==> src/rtl/alu_issue.sv <==
// RV32I decode/issue stage feeding the ALU (OP, OP-IMM, LUI, AUIPC) through one output register.
// Define ALU_ISSUE_ILLEGAL_TRAP_EN to issue illegal instructions flagged instead of dropping them.
`ifndef ADD
`define ADD  4'd0
`endif
`ifndef SUB
`define SUB  4'd1
`endif
`ifndef SLL
`define SLL  4'd2
`endif
`ifndef SLT
`define SLT  4'd3
`endif
`ifndef SLTU
`define SLTU 4'd4
`endif
`ifndef XOR
`define XOR  4'd5
`endif
`ifndef SRL
`define SRL  4'd6
`endif
`ifndef SRA
`define SRA  4'd7
`endif
`ifndef OR
`define OR   4'd8
`endif
`ifndef AND
`define AND  4'd9
`endif

module alu_issue #(
    parameter int unsigned XLEN  = 32,
    parameter int unsigned CNT_W = 32
) (
    input  logic             clk,
    input  logic             rst,
    input  logic             in_valid,
    output logic             in_ready,
    input  logic [31:0]      in_instr,
    input  logic [XLEN-1:0]  in_pc,
    output logic [4:0]       rs1_addr,
    output logic [4:0]       rs2_addr,
    input  logic [XLEN-1:0]  rs1_data,
    input  logic [XLEN-1:0]  rs2_data,
    output logic             out_valid,
    input  logic             out_ready,
    output logic [3:0]       op,
    output logic [XLEN-1:0]  d1,
    output logic [XLEN-1:0]  d2,
    output logic [4:0]       rd,
    output logic             wb_en,
    output logic             illegal,
    output logic [CNT_W-1:0] issue_cnt
);

    localparam logic [6:0] OPC_OP     = 7'b0110011;
    localparam logic [6:0] OPC_OP_IMM = 7'b0010011;
    localparam logic [6:0] OPC_LUI    = 7'b0110111;
    localparam logic [6:0] OPC_AUIPC  = 7'b0010111;

    logic [6:0]      opcode;
    logic [2:0]      funct3;
    logic [6:0]      funct7;
    logic [3:0]      dec_op;
    logic [XLEN-1:0] dec_d1, dec_d2;
    logic            dec_legal;

    logic             valid_q, valid_d;
    logic [3:0]       op_q, op_d;
    logic [XLEN-1:0]  d1_q, d1_d, d2_q, d2_d;
    logic [4:0]       rd_q, rd_d;
    logic             wb_en_q, wb_en_d;
    logic [CNT_W-1:0] cnt_q, cnt_d;
    logic             in_hs, out_hs, load;

    assign opcode   = in_instr[6:0];
    assign funct3   = in_instr[14:12];
    assign funct7   = in_instr[31:25];
    assign rs1_addr = in_instr[19:15];
    assign rs2_addr = in_instr[24:20];

    // Illegal encodings fall through with op=ADD, d1=d2=0, which is exactly the trap payload.
    always_comb begin
        dec_op    = `ADD;
        dec_d1    = '0;
        dec_d2    = '0;
        dec_legal = 1'b0;
        unique case (opcode)
            OPC_OP: begin
                if (funct7 == 7'b0000000) begin
                    dec_legal = 1'b1;
                    unique case (funct3)
                        3'b000:  dec_op = `ADD;
                        3'b001:  dec_op = `SLL;
                        3'b010:  dec_op = `SLT;
                        3'b011:  dec_op = `SLTU;
                        3'b100:  dec_op = `XOR;
                        3'b101:  dec_op = `SRL;
                        3'b110:  dec_op = `OR;
                        default: dec_op = `AND;
                    endcase
                end else if (funct7 == 7'b0100000 && funct3 == 3'b000) begin
                    dec_legal = 1'b1;
                    dec_op    = `SUB;
                end else if (funct7 == 7'b0100000 && funct3 == 3'b101) begin
                    dec_legal = 1'b1;
                    dec_op    = `SRA;
                end
                if (dec_legal) begin
                    dec_d1 = rs1_data;
                    dec_d2 = rs2_data;
                end
            end
            OPC_OP_IMM: begin
                unique case (funct3)
                    3'b001: begin
                        dec_legal = (funct7 == 7'b0000000);
                        dec_op    = dec_legal ? `SLL : `ADD;
                    end
                    3'b101: begin
                        dec_legal = (funct7 == 7'b0000000) || (funct7 == 7'b0100000);
                        dec_op    = !dec_legal ? `ADD : (in_instr[30] ? `SRA : `SRL);
                    end
                    3'b000:  begin dec_legal = 1'b1; dec_op = `ADD;  end
                    3'b010:  begin dec_legal = 1'b1; dec_op = `SLT;  end
                    3'b011:  begin dec_legal = 1'b1; dec_op = `SLTU; end
                    3'b100:  begin dec_legal = 1'b1; dec_op = `XOR;  end
                    3'b110:  begin dec_legal = 1'b1; dec_op = `OR;   end
                    default: begin dec_legal = 1'b1; dec_op = `AND;  end
                endcase
                if (dec_legal) begin
                    dec_d1 = rs1_data;
                    if (funct3 == 3'b001 || funct3 == 3'b101)
                        dec_d2 = XLEN'(in_instr[24:20]);
                    else
                        dec_d2 = XLEN'(signed'(in_instr[31:20]));
                end
            end
            OPC_LUI: begin
                dec_legal = 1'b1;
                dec_d2    = XLEN'(signed'({in_instr[31:12], 12'b0}));
            end
            OPC_AUIPC: begin
                dec_legal = 1'b1;
                dec_d1    = in_pc;
                dec_d2    = XLEN'(signed'({in_instr[31:12], 12'b0}));
            end
            default: ;
        endcase
    end

    assign in_ready = !valid_q || out_ready;
    assign in_hs    = in_valid && in_ready;
    assign out_hs   = valid_q && out_ready;
`ifdef ALU_ISSUE_ILLEGAL_TRAP_EN
    assign load = in_hs;
`else
    assign load = in_hs && dec_legal;
`endif

    always_comb begin
        valid_d = valid_q;
        op_d    = op_q;
        d1_d    = d1_q;
        d2_d    = d2_q;
        rd_d    = rd_q;
        wb_en_d = wb_en_q;
        cnt_d   = cnt_q + CNT_W'(out_hs);
        if (load) begin
            valid_d = 1'b1;
            op_d    = dec_op;
            d1_d    = dec_d1;
            d2_d    = dec_d2;
            rd_d    = dec_legal ? in_instr[11:7] : 5'd0;
            wb_en_d = dec_legal && (in_instr[11:7] != 5'd0);
        end else if (out_hs) begin
            valid_d = 1'b0;
        end
    end

    always_ff @(posedge clk or negedge rst) begin
        if (!rst) begin
            valid_q <= 1'b0;
            op_q    <= `ADD;
            d1_q    <= '0;
            d2_q    <= '0;
            rd_q    <= '0;
            wb_en_q <= 1'b0;
            cnt_q   <= '0;
        end else begin
            valid_q <= valid_d;
            op_q    <= op_d;
            d1_q    <= d1_d;
            d2_q    <= d2_d;
            rd_q    <= rd_d;
            wb_en_q <= wb_en_d;
            cnt_q   <= cnt_d;
        end
    end

`ifdef ALU_ISSUE_ILLEGAL_TRAP_EN
    logic illegal_q;
    always_ff @(posedge clk or negedge rst) begin
        if (!rst)
            illegal_q <= 1'b0;
        else if (load)
            illegal_q <= !dec_legal;
    end
    assign illegal = illegal_q;
`else
    assign illegal = 1'b0;
`endif

    assign out_valid = valid_q;
    assign op        = op_q;
    assign d1        = d1_q;
    assign d2        = d2_q;
    assign rd        = rd_q;
    assign wb_en     = wb_en_q;
    assign issue_cnt = cnt_q;

endmodule
==> config.mk <==
export PLATFORM = ihp-sg13g2
export DESIGN_NAME = alu_issue
export DESIGN_NICKNAME = d
export VERILOG_FILES = /design/src/rtl/alu_issue.sv
export SDC_FILE = /design/constraint.sdc
export NUM_CORES = 1
export LEC_CHECK = 0
export BUFFER_PORTS_ARGS = -buffer_cell sg13g2_buf_2
export CAP_MARGIN = 30
export CORE_ASPECT_RATIO = 2
export CORE_MARGIN = 20
export CORE_UTILIZATION = 54
export DETAILED_ROUTE_END_ITERATION = 8
export HOLD_SLACK_MARGIN = 0.03
export PLACE_DENSITY = 0.85
export SETUP_SLACK_MARGIN = 0.05
export SKIP_CTS_REPAIR_TIMING = 1
export SLEW_MARGIN = 20
export SYNTH_ARGS = -nofsm -noshare
export SYNTH_HDL_FRONTEND = slang
export SYNTH_SLANG_ARGS = --single-unit
==> constraint.sdc <==
create_clock -name clk -period 2.7 [get_ports clk]
set_input_delay 0.27 -clock clk [delete_from_list [all_inputs] [get_ports clk]]
set_output_delay 0.27 -clock clk [all_outputs]
set_load 0.02 [all_outputs]
; ---- After elaboration in Yosys (flattened, before gate mapping)
; Cells that the tools add are included.
[op_classes]
muxes = 26
n_reduce_logical = 15
n_eq_ne = 11
addsub = 1
[ops]
columns = operator, n
row1 = case mux 32 bit (3 select lines), 2
row2 = 2-to-1 mux 32 bit, 5
row3 = case mux 4 bit (7 select lines), 2
row4 = adder 32 x 1 -> 32 bit, 1
row5 = equality test 7 x 6 -> 1 bit (second input constant), 3
row6 = equality test 7 x 5 -> 1 bit (second input constant), 2
row7 = equality test 3 bit (second input constant), 3
row8 = 2-to-1 mux 3 bit, 3
row9 = 2-to-1 mux 1 bit, 8
row10 = case mux 4 bit (2 select lines), 1
row11 = zero test 7 bit, 1
row12 = equality test 3 x 2 -> 1 bit (second input constant), 2
row13 = logical AND 1 bit, 6
row14 = 2-to-1 mux 5 bit, 1
row15 = nonzero test 5 bit, 1
row16 = 2-to-1 mux 4 bit, 1
row17 = equality test 3 x 1 -> 1 bit (second input constant), 1
row18 = zero test 3 bit, 1
row19 = logical OR 1 bit, 3
row20 = case mux 1 bit (3 select lines), 1
row21 = 2-to-1 mux 2 bit, 1
row22 = case mux 1 bit (2 select lines), 1
row23 = nonzero test 2 bit, 1
row24 = OR reduction 2 bit, 1
row25 = zero test 1 bit, 1
[totals]
out_inout_bits = 119
register_bits = 107

; ---- Longest topological paths before layout
; Gate-level depths: netlist (run 1).
[logic_depth]
depth_word = 9
depth_mapped = 10
mapped_depth_nobuf = 5

; ---- Worst setup path before layout (run 1)
; OpenSTA, ideal clock, no wires.
[synth_timing]
path_type = input to register
startpoint = input port in_instr[14]
endpoint = register d1_q[0] (netlist: d1[0])
path_slack_ns = 1.261
arrival_time_ns = 1.317
path_stages = 10
path_buffers = 5
path_cell_list = buf_2 -> xor2_1 -> o21ai_1 -> buf_1 -> and3_2 -> a221oi_1 -> buf_4 -> buf_16 -> buf_16 -> mux2_1
[synth_via]
elab_chain_cells = 8
word_cells_on_any_way = 16
cone_classes = eq/ne (2) / mux (10) / reduce/logical (4)
[synth_lines]
columns = element, line_no
row1 = "start, declared", 42  ; input logic [31:0] in_instr,
row2 = equality test 3 bit, "108, 118"
row3 = logical AND 1 bit, 108  ; end else if (funct7 == 7'b0100000 && funct3 == 3'b101) begin
row4 = 2-to-1 mux 1 bit, 108
row5 = 2-to-1 mux 1 bit, 105  ; end else if (funct7 == 7'b0100000 && funct3 == 3'b000) begin
row6 = 2-to-1 mux 1 bit, 93  ; if (funct7 == 7'b0000000) begin
row7 = 2-to-1 mux 1 bit, 91  ; unique case (opcode)
row8 = 2-to-1 mux 32 bit or case mux 1 bit (3 select lines) (tied branches), "112, 91"
row9 = case mux 32 bit (3 select lines) or logical AND 1 bit (tied branches), "91, 161"
row10 = "end signal, assigned", 188  ; d1_q <= '0;
row11 = "end signal, assigned", 196  ; d1_q <= d1_d;
row12 = "end, declared", 73  ; logic [XLEN-1:0] d1_q, d1_d, d2_q, d2_d;
; Parallel ways exist; a longest one is shown, timed or not. The select of a mux whose other input is x is not followed.
; A chain may end at the register's enable or synchronous reset.

; ---- Worst setup path in the final report (run 1)
[layout_timing]
startpoint = input port in_instr[14]
endpoint = register d2_q[11] (netlist: d2[11])
[layout_via]
elab_chain_cells = 8
word_cells_on_any_way = 18
cone_classes = eq/ne (2) / mux (11) / reduce/logical (5)
[layout_lines]
columns = element, line_no
row1 = equality test 3 bit, "108, 118, 136"
row2 = logical AND 1 bit, 108
row3 = 2-to-1 mux 1 bit, 108
row4 = 2-to-1 mux 1 bit, 105
row5 = 2-to-1 mux 1 bit, 93
row6 = 2-to-1 mux 1 bit, 91
row7 = 2-to-1 mux 32 bit or case mux 1 bit (3 select lines) (tied branches), "112, 91"
row8 = case mux 32 bit (3 select lines) or logical AND 1 bit (tied branches), "91, 161"
row9 = "end signal, assigned", 189  ; d2_q <= '0;
row10 = "end signal, assigned", 197  ; d2_q <= d2_d;
row11 = "end, declared", 73
; Parallel ways exist; a longest one is shown, timed or not. The select of a mux whose other input is x is not followed.

==> results of run 1 <==
cells in the final DEF (no fill, tap or decap), drive strengths merged:
cell type	synthesis	final
a21o	18	18
a21oi	25	25
a221oi	2	2
a22oi	2	2
and2	3	3
and3	6	6
and4	5	5
buf	79	351
dfrbpq	107	107
inv	52	57
mux2	74	74
nand2	69	69
nand2b	7	7
nand3	53	53
nand3b	1	1
nand4	47	47
nor2	7	7
nor2b	2	2
nor3	7	7
nor4	37	37
o21ai	54	54
or2	5	5
or4	1	1
tielo	1	1
xnor2	26	26
xor2	7	7
worst min path at each step:
| stage | end | slack (ns) |
|---|---|---|
| floorplan | issue_cnt[31] | 0.32 |
| global placement | issue_cnt[31] | 0.27 |
| detailed placement | issue_cnt[31] | 0.28 |
| CTS | out_valid | 0.15 |
| global route | rd[0] | 0.15 |
| finish | out_valid | 0.16 |
state kept, by name, summed over array words and instances (netlist names):
name / flops
d1: 32
d2: 32
issue_cnt: 32
op: 4
out_valid: 1
rd: 5
wb_en: 1
metal layers:
layer,vias up,global-route usage,wire [um]
Metal1,3054,-,-
Metal2,2779,0.3102,16250
Metal3,308,0.1590,12240
Metal4,2,0.004679,2086
Metal5,-,0,18
final cells by class:
| type | instances | area [sq um] |
|---|---|---|
| clock buffers | 17 | 749.3 |
| multi-input cells | 458 | 5213 |
| tie cells | 1 | 7.258 |
| inverters | 52 | 283.0 |
| fillers | 1008 | 6759 |
| flip-flops and latches | 107 | 5242 |
| repair buffers | 334 | 2883 |
| clock inverters | 5 | 27.22 |
stage by stage:
stage	setup slack (ns)	total power [mW]	hold WS, ns
5_1_grt	0.7285	3.909	0.1460
2_1_floorplan	1.261	2.324	0.3203
4_1_cts	0.9164	3.825	0.1451
3_5_place_dp	0.6153	2.465	0.2751
6_report	0.8768	3.814	0.1613
3_3_place_gp	0.6752	2.459	0.2706
logic make-up (layout without fill, tap and decap cells):
kind of cell | after synthesis | in the layout | share of synthesized area
buffers and inverters | 131 | 408 | 0.1020
AOI/OAI and AO/OA | 101 | 101 | 0.08549
xor gates and xnor gates | 33 | 33 | 0.04112
other | 1 | 1 | 0.0006230
DFF | 107 | 107 | 0.4499
muxes | 74 | 74 | 0.1152
and+or+nand+nor | 250 | 250 | 0.2056
critical path, cell delays in order:
cell and delay [ns]:
buf_2 0.07, buf_1 0.15, xor2_1 0.15, o21ai_1 0.13, and3_2 0.14, a221oi_1 0.20, buf_2 0.20, buf_1 0.24
buf_1 0.25, mux2_1 0.20
synth_stat cells, drive strengths merged:
cell type | count | area share
or2 | 5 | 0.0039
and2 | 3 | 0.0023
nand4 | 47 | 0.044
xor2 | 7 | 0.0087
nor3 | 7 | 0.0061
nor2 | 7 | 0.0047
inv | 52 | 0.024
a22oi | 2 | 0.0019
a221oi | 2 | 0.0025
mux2 | 74 | 0.12
dfrbpq | 107 | 0.45
or4 | 1 | 0.0012
nand2 | 69 | 0.043
nor4 | 37 | 0.038
xnor2 | 26 | 0.032
buf | 79 | 0.078
nand3 | 53 | 0.041
nand2b | 7 | 0.0055
and3 | 6 | 0.0065
a21oi | 25 | 0.019
and4 | 5 | 0.0062
tielo | 1 | 0.00062
nor2b | 2 | 0.0016
a21o | 18 | 0.020
nand3b | 1 | 0.0011
o21ai | 54 | 0.042
power groups by stage:
stage / Clock (mW) / Sequential, mW / Combinational (mW)
floorplan: 0 / 2.23 / 0.0972
finish: 1.37 / 2.19 / 0.257
CTS: 1.38 / 2.19 / 0.256
detailed placement: 0 / 2.21 / 0.253
global placement: 0 / 2.21 / 0.248
global route: 1.44 / 2.19 / 0.278
==> results by group, run 1 <==
Die
  • I/O pin count: 251
  • Tap Count: 0
  • Core Rows: 54
  • Die width: 143.9 um
  • Die Ht: 247.7 um
  • Starting Density: 0.5505
  • DIE AREA: 35640 sq um
  • Core area: 21160 sq um

CTS
  • Inserted Clock Buffers: 17
  • CTS tree: built
  • Clock Tree Buf Depth: 2
  • Clock root buffer: buf_8
  • CTS H-Tree Depth: 4
  • Clk slew on worst S/H paths: 0.03 ns
  • Clock sinks: 107
  • Worst-skew pair later-pin latency: 0.30 ns

Yosys
  • Syn Area/Cell: 16.71 sq um
  • Post-Synthesis Cells: 697
  • Post-synthesis sequential area ratio: 0.4499
  • Synth Register Bits: 107
  • Syn_nets: 829
  • Cell Area, Synth: 11650 sq um
  • Ys Warns: 1
  • Post-synth cell types: 33

Placement
  • Routability congestion estimate: 0.5952
  • IO Port Bufs: 249
  • Placed cell count: 952
  • Placed instance area: 13630 sq um
  • HPWL Detailed: 24910 um

Worst setup path
  • Critical path origin: in_instr[14]
  • R2R depth: 8
  • Worst r2r dst: d2[11]
  • WS Path Type: in -> reg
  • Kind of end point of the critical path: flop
  • CP Launch Type: input port
  • R2r setup slk: 0.94 ns
  • Required time of the critical path: 2.88 ns
  • R2R Path Start: out_valid
  • Worst setup path end: d2[11]
  • Crit Path Max Fanout: 8
  • Arrival time at the worst endpoint: 2.00 ns

STA
  • Final number of hold-violating endpoints: 0
  • Total Neg Setup Slack: 0 ns
  • Slew @ Worst Pin: 0.4522 ns
  • Max Clk Rate: 548.5 MHz
  • Crit share post-route: 0.6753
  • Max-fanout violation count: 1
  • Final Skew: 0.004823 ns
  • RSZ-0062 raised after global routing: no
  • Slew Limit Fails: 0
  • Slew headroom: 0.8196
  • Shortest clock period the worst path allows after layout: 1.823 ns
  • Final setup viols: 0

Hold path
  • Worst Hold Depth: 3
  • Hold Path Class: in -> reg
  • Hold_sp: in_valid

Power and ir drop
  • Internal power: 3.179 mW
  • Leak: 524.7 nW
  • Switching part of the total: 0.1663
  • Seq pwr share: 0.575
  • Psw: 0.6342 mW
  • Comb power frac: 0.067
  • Clock power frac: 0.358
  • Worst ir drop on vdd: 3.160 mV
  • PwrDens: 264.8 nW/um^2

Global routing
  • Overflow after GRT: 0
  • Largest net degree at the start of global routing: 17
  • Vias in the first global route: 5927
  • Gr usage total: 0.1149
  • Antenna violations before repair: 0
  • First-pass GRT wire length: 44690 um

Run status
  • Violated checks: fanout limit
  • Status: complete, but fails checks

Detailed routing
  • DR pass1 iterations: 5
  • Post-DRT Antenna Nets: 0
  • Detailed router's first-iteration violation count: 528
  • Residual DRC: 0
  • Routed wire length: 30600 um
  • Post-DR wirelength/cell: 31.41 um
  • Vias: 6143
  • Via density: 6.307

Final layout
  • Final Util: 0.6806
  • Synth-to-layout area growth: 23.64%
  • Finished Cell Area: 14400 sq um
  • Final non-filler cell total: 974
  • Share of cells above drive strength 1: 0.2864
  • Layout Nets: 1103
  • Ant diodes: 0

Job
  • Max_cap viols: 0
(Power assumes the default switching activity.)
==> run 2, diff against run 1 <==
--- a/config.mk
+++ b/config.mk
@@ -9,10 +9,10 @@
 export CAP_MARGIN = 30
 export CORE_ASPECT_RATIO = 2
 export CORE_MARGIN = 20
-export CORE_UTILIZATION = 54
+export CORE_UTILIZATION = 52
 export DETAILED_ROUTE_END_ITERATION = 8
 export HOLD_SLACK_MARGIN = 0.03
-export PLACE_DENSITY = 0.85
+export PLACE_DENSITY = 0.83
 export SETUP_SLACK_MARGIN = 0.05
 export SKIP_CTS_REPAIR_TIMING = 1
 export SLEW_MARGIN = 20
==> constraint.sdc (replaced) <==
create_clock -name clk -period 1.75 [get_ports clk]
set_input_delay 0.175 -clock clk [delete_from_list [all_inputs] [get_ports clk]]
set_output_delay 0.175 -clock clk [all_outputs]
set_load 0.02 [all_outputs]
==> results by group, run 2 (synthesized netlist as in run 1, its figures left out) <==
STA
  • Final setup viols: 0 (unchanged)
  • Max Clk Rate: 678.6 MHz
  • Shortest clock period the worst path allows after layout: 1.474 ns
  • PnR worst setup slack: 0.2763 ns (was 0.8768 ns)
  • RSZ-0062 raised after global routing: no (unchanged)
  • Slew @ Worst Pin: 0.3590 ns (was 0.4522 ns)
  • Max-fanout violation count: 1 (unchanged)
  • Crit share post-route: 0.8421
  • Total Neg Setup Slack: 0 ns (unchanged)
  • Final Skew: 0.008101 ns (was 0.004823 ns)
  • Slew Limit Fails: 0 (unchanged)
  • Final number of hold-violating endpoints: 0 (unchanged)
  • Slew headroom: 0.8568 (was 0.8196)

Power and ir drop
  • Tot Pwr: 5.876 mW (was 3.814 mW)
  • Worst ir drop on vdd: 13.32 mV (was 3.160 mV)
  • PwrDens: 401.3 nW/um^2 (was 264.8 nW/um^2)
  • Leak: 557.1 nW (was 524.7 nW)

Detailed routing
  • Residual DRC: 0 (unchanged)
  • Vias: 6278 (was 6143)
  • Routed wire length: 30450 um (was 30600 um)
  • Post-DR wirelength/cell: 30.54 um (was 31.41 um)
  • Via density: 6.297 (was 6.307)
  • DR pass1 iterations: 5 (unchanged)
  • Detailed router's first-iteration violation count: 410 (was 528)
  • Post-DRT Antenna Nets: 0 (unchanged)

CTS
  • Clock Tree Buf Depth: 2 (unchanged)
  • Inserted Clock Buffers: 17 (unchanged)
  • Clock sinks: 107 (unchanged)
  • Clk slew on worst S/H paths: 0.03 ns (about the same)
  • Worst-skew pair later-pin latency: 0.30 ns (about the same)
  • CTS tree: built (unchanged)
  • CTS H-Tree Depth: 4 (unchanged)
  • Clock root buffer: buf_8 (unchanged)

Placement
  • HPWL Detailed: 25280 um (was 24910 um)
  • Routability congestion estimate: 0.6026 (was 0.5952)
  • DP Worst Slack: 0.02925 ns (was 0.6153 ns)
  • IO Port Bufs: 249 (unchanged)
  • Placed cell count: 973 (was 952)

Worst setup path
  • Required time of the critical path: 1.93 ns (was 2.88 ns)
  • Arrival time at the worst endpoint: 1.65 ns (was 2.00 ns)
  • R2R depth: 8 (unchanged)
  • Crit Path Max Fanout: 8 (unchanged)
  • WS Path Type: reg -> reg (was in -> reg)
  • Kind of end point of the critical path: flop (unchanged)
  • CP Launch Type: flop (was input port)

Final layout
  • Ant diodes: 0 (unchanged)
  • Commonest non-fill, non-tap cell in the layout: buf_2 (unchanged)
  • Layout Nets: 1126 (was 1103)
  • Share of cells above drive strength 1: 0.2899 (was 0.2864)
  • Most frequent cells in the layout: buf_2, dfrbpq_1, buf_1 (unchanged)
  • Final non-filler cell total: 997 (was 974)
  • Synth-to-layout area growth: 25.70% (was 23.64%)

Die
  • Starting Density: 0.5307 (was 0.5505)
  • Core Rows: 55 (was 54)
  • DIE AREA: 36710 sq um (was 35640 sq um)
  • I/O pin count: 251 (unchanged)
  • Die Ht: 251.7 um (was 247.7 um)
  • Tap Count: 0 (unchanged)
  • Die width: 145.8 um (was 143.9 um)
  • Core area: 21950 sq um (was 21160 sq um)

Job
  • Max_cap viols: 0 (unchanged)

Run status
  • Status: complete, but fails checks (unchanged)
  • Violated checks: fanout limit (unchanged)

Global routing
  • Gr usage total: 0.1111 (was 0.1149)
  • Largest net degree at the start of global routing: 17 (unchanged)
  • Overflow after GRT: 0 (unchanged)
  • First-pass GRT wire length: 44850 um (was 44690 um)
  • Vias in the first global route: 5977 (was 5927)
  • Antenna violations before repair: 0 (unchanged)

Hold path
  • Hold Path Class: in -> reg (unchanged)
  • Worst Hold Depth: 2 (was 3)
run 2: cell count changes in the layout (fill, tap and decap cells not counted), sizes merged:
| cell | previous run | this run |
|---|---|---|
| buf | 351 | 373 |
| dlygate4sd3 | 0 | 1 |
run 2: cell type report:
cell class,instances,area [sq um]
clock buffer,17,749.3
clock inverter,5,27.22
fill,1079,7310
inverter,52,283.0
multi-input combinational,458,5213
sequential,107,5242
tie,1,7.258
timing repair buffer,357,3123
run 2: per-stage QoR:
| stage | hold slack (ns) | instance area, sq um | utilization |
|---|---|---|---|
| floorplan | 0.2720 | 11650 | - |
| global placement | 0.2754 | 13840 | 0.6305 |
| detailed placement | 0.2747 | 13840 | 0.6305 |
| CTS | 0.03616 | 14620 | 0.6659 |
| global route | 0.04010 | 14640 | 0.6670 |
| finish | 0.07481 | 14640 | 0.6670 |
run 2: worst paths after layout:
path	startpoint	to	slack [ns]
hold / removal	in_instr[11]	rd[4]	0.07
setup reg to reg	out_valid	d2[23]	0.28
max in group asynchronous	rst	wb_en	1.11
min in group asynchronous	rst	issue_cnt[1]	0.27
setup / recovery	out_valid	d2[23]	0.28
hold reg to reg	issue_cnt[31]	issue_cnt[31]	0.28
run 2: where the power goes:
part           switching (mW)  total (mW)  internal, mW
logic                   0.235       0.407         0.173
registers              0.0179        3.38          3.36
clock network           0.711        2.09          1.38
total                   0.963        5.88          4.91
run 2: critical path, cell delays in order, from the launching register on:
cell	delay, ns
dfrbpq_1	0.22
nand2b_1	0.13
nand2_1	0.12
nor2_1	0.06
a221oi_1	0.14
buf_2	0.12
buf_4	0.13
buf_1	0.22
mux2_1	0.21
run 2: routing by layer:
metal   track usage  vias up  wire (um)
Metal1            -     3110          -
Metal2       0.3028     2905      16220
Metal3       0.1582      261      12610
Metal4     0.003066        2       1582
Metal5            0        -         37
==> run 3, diff against run 2 <==
--- a/config.mk
+++ b/config.mk
@@ -9,10 +9,10 @@
 export CAP_MARGIN = 30
 export CORE_ASPECT_RATIO = 2
 export CORE_MARGIN = 20
-export CORE_UTILIZATION = 52
+export CORE_UTILIZATION = 47
 export DETAILED_ROUTE_END_ITERATION = 8
 export HOLD_SLACK_MARGIN = 0.03
-export PLACE_DENSITY = 0.83
+export PLACE_DENSITY = 0.79
 export SETUP_SLACK_MARGIN = 0.05
 export SKIP_CTS_REPAIR_TIMING = 1
 export SLEW_MARGIN = 20
==> constraint.sdc (replaced) <==
create_clock -name clk -period 1.35 [get_ports clk]
set_input_delay 0.135 -clock clk [delete_from_list [all_inputs] [get_ports clk]]
set_output_delay 0.135 -clock clk [all_outputs]
set_load 0.02 [all_outputs]
==> results by group, run 3 (synthesized netlist as in run 1, its figures left out) <==
Die
  • Core area: 24310 sq um (was 21950 sq um)
  • Tap Count: 0 (unchanged)
  • Die width: 151.3 um (was 145.8 um)
  • Starting Density: 0.4793 (was 0.5307)
  • Die Ht: 262.7 um (was 251.7 um)
  • Core Rows: 58 (was 55)
  • I/O pin count: 251 (unchanged)
  • DIE AREA: 39750 sq um (was 36710 sq um)

Final layout
  • Area of the multi-input gates: 5227 sq um (was 5213 sq um)
  • Final Util: 0.6405 (was 0.6670)
  • Finished Cell Area: 15570 sq um (was 14640 sq um)
  • Commonest non-fill, non-tap cell in the layout: buf_2 (unchanged)
  • Synth-to-layout area growth: 33.66% (was 25.70%)
  • Most frequent cells in the layout: buf_2, buf_1, dfrbpq_1 (was buf_2, dfrbpq_1, buf_1)
  • Share of cells above drive strength 1: 0.3218 (was 0.2899)
  • Ant diodes: 0 (unchanged)
  • Fillers: 1257 (was 1079)
  • Layout Nets: 1189 (was 1126)
  • Reg area: 5256 sq um (was 5242 sq um)

Detailed routing
  • Metal3 wire len: 13450 um (was 12610 um)
  • Via density: 6.098 (was 6.297)
  • Detailed router's first-iteration violation count: 433 (was 410)
  • Routed wire length: 32500 um (was 30450 um)
  • Vias: 6519 (was 6278)
  • DRT Metal2 WL: 17550 um (was 16220 um)
  • Residual DRC: 0 (unchanged)
  • Post-DR wirelength/cell: 30.40 um (was 30.54 um)
  • Metal4 wire length: 1498 um (was 1582 um)
  • Post-DRT Antenna Nets: 0 (unchanged)
  • DR pass1 iterations: 4 (was 5)

Run status
  • Status: complete, but fails checks (unchanged)
  • Violated checks: fanout limit (unchanged)

Worst setup path
  • CP Launch Type: flop (unchanged)
  • Arrival time at the worst endpoint: 1.46 ns (was 1.65 ns)
  • Required time of the critical path: 1.51 ns (was 1.93 ns)
  • Kind of end point of the critical path: flop (unchanged)
  • WS Path Type: reg -> reg (unchanged)
  • Crit Path Max Fanout: 6 (was 8)

STA
  • Slew Limit Fails: 0 (unchanged)
  • Crit share post-route: 0.9619 (was 0.8421)
  • Final Skew: 0.01473 ns (was 0.008101 ns)
  • Final number of hold-violating endpoints: 0 (unchanged)
  • RSZ-0062 raised after global routing: yes (was no)
  • Max Clk Rate: 770.0 MHz (was 678.6 MHz)
  • Slew headroom: 0.9045 (was 0.8568)
  • Total Neg Setup Slack: 0 ns (unchanged)
  • Final setup viols: 0 (unchanged)
  • Slew @ Worst Pin: 0.2394 ns (was 0.3590 ns)
  • Shortest clock period the worst path allows after layout: 1.299 ns (was 1.474 ns)
  • Max-fanout violation count: 1 (unchanged)
  • Final hold slack: 0.1138 ns (was 0.07481 ns)

CTS
  • Clock Tree Buf Depth: 2 (unchanged)
  • Clock sinks: 107 (unchanged)
  • Worst-skew pair later-pin latency: 0.30 ns (about the same)
  • Clock root buffer: buf_8 (unchanged)
  • CTS H-Tree Depth: 4 (unchanged)
  • Clk slew on worst S/H paths: 0.03 ns (about the same)
  • Inserted Clock Buffers: 17 (unchanged)
  • CTS tree: built (unchanged)

Global routing
  • Overflow after GRT: 0 (unchanged)
  • First-pass GRT wire length: 47620 um (was 44850 um)
  • Antenna violations before repair: 0 (unchanged)
  • Largest net degree at the start of global routing: 17 (unchanged)
  • Gr usage total: 0.1079 (was 0.1111)
  • Vias in the first global route: 6323 (was 5977)

Job
  • Max_cap viols: 0 (unchanged)

Placement
  • Placed instance area: 14480 sq um (was 13840 sq um)
  • Routability congestion estimate: 0.5959 (was 0.6026)
  • HPWL Detailed: 26540 um (was 25280 um)
  • IO Port Bufs: 249 (unchanged)

Power and ir drop
  • Worst ir drop on vdd: 22.71 mV (was 13.32 mV)
  • Tot Pwr: 7.809 mW (was 5.876 mW)
  • Leak: 655.4 nW (was 557.1 nW)
  • PwrDens: 501.5 nW/um^2 (was 401.3 nW/um^2)

Hold path
  • Hold Path Class: in -> reg (unchanged)
run 3: changes by cell type in the layout (fill, tap and decap cells not counted), sizes merged:
cell / previous run / this run
buf: 373 / 440
dlygate4sd3: 1 / 6
run 3: worst max-delay path, cell delays in order, from the launching register on:
cell and delay, ns:
dfrbpq_1 0.20, and2_1 0.11, nand4_1 0.12, buf_2 0.14
nor4_2 0.14, buf_4 0.15, nand4_1 0.14, xnor2_1 0.15
run 3: where the power goes:
group	switching [mW]	internal, mW
combinational	0.321	0.261
clock	0.980	1.86
sequential	0.0231	4.36
run 3: area by class of cell:
type                       count  area share
sequential                   107      0.3376
multi-input combinational    458      0.3357
timing repair buffer         420      0.2540
clock buffer                  26     0.05232
inverter                      52     0.01818
clock inverter                 5    0.001748
tie                            1   0.0004661
run 3: stage by stage:
step                setup WS, ns  instances
floorplan                0.05859        697
global placement        -0.06644       1016
detailed placement       -0.1019       1016
CTS                     -0.07625       1047
global route            -0.03427       1069
finish                   0.05138       1069
run 3: worst paths after layout:
path                       slack (ns)            end           from  depth (start not counted)
setup / recovery                 0.05  issue_cnt[24]  issue_cnt[10]                          7
setup reg to reg                 0.05  issue_cnt[24]  issue_cnt[10]                          7
min in group asynchronous        0.12          rd[1]            rst                          1
max in group asynchronous        0.80  issue_cnt[26]            rst                          4
hold / removal                   0.11         d2[19]   rs2_data[19]                          3
hold reg to reg                  0.28  issue_cnt[31]  issue_cnt[31]                          1
run 3: routing by layer:
layer   track usage  share of wire
Metal2       0.2934           0.54
Metal4     0.003242          0.046
Metal3       0.1535           0.41
Metal5            0              0
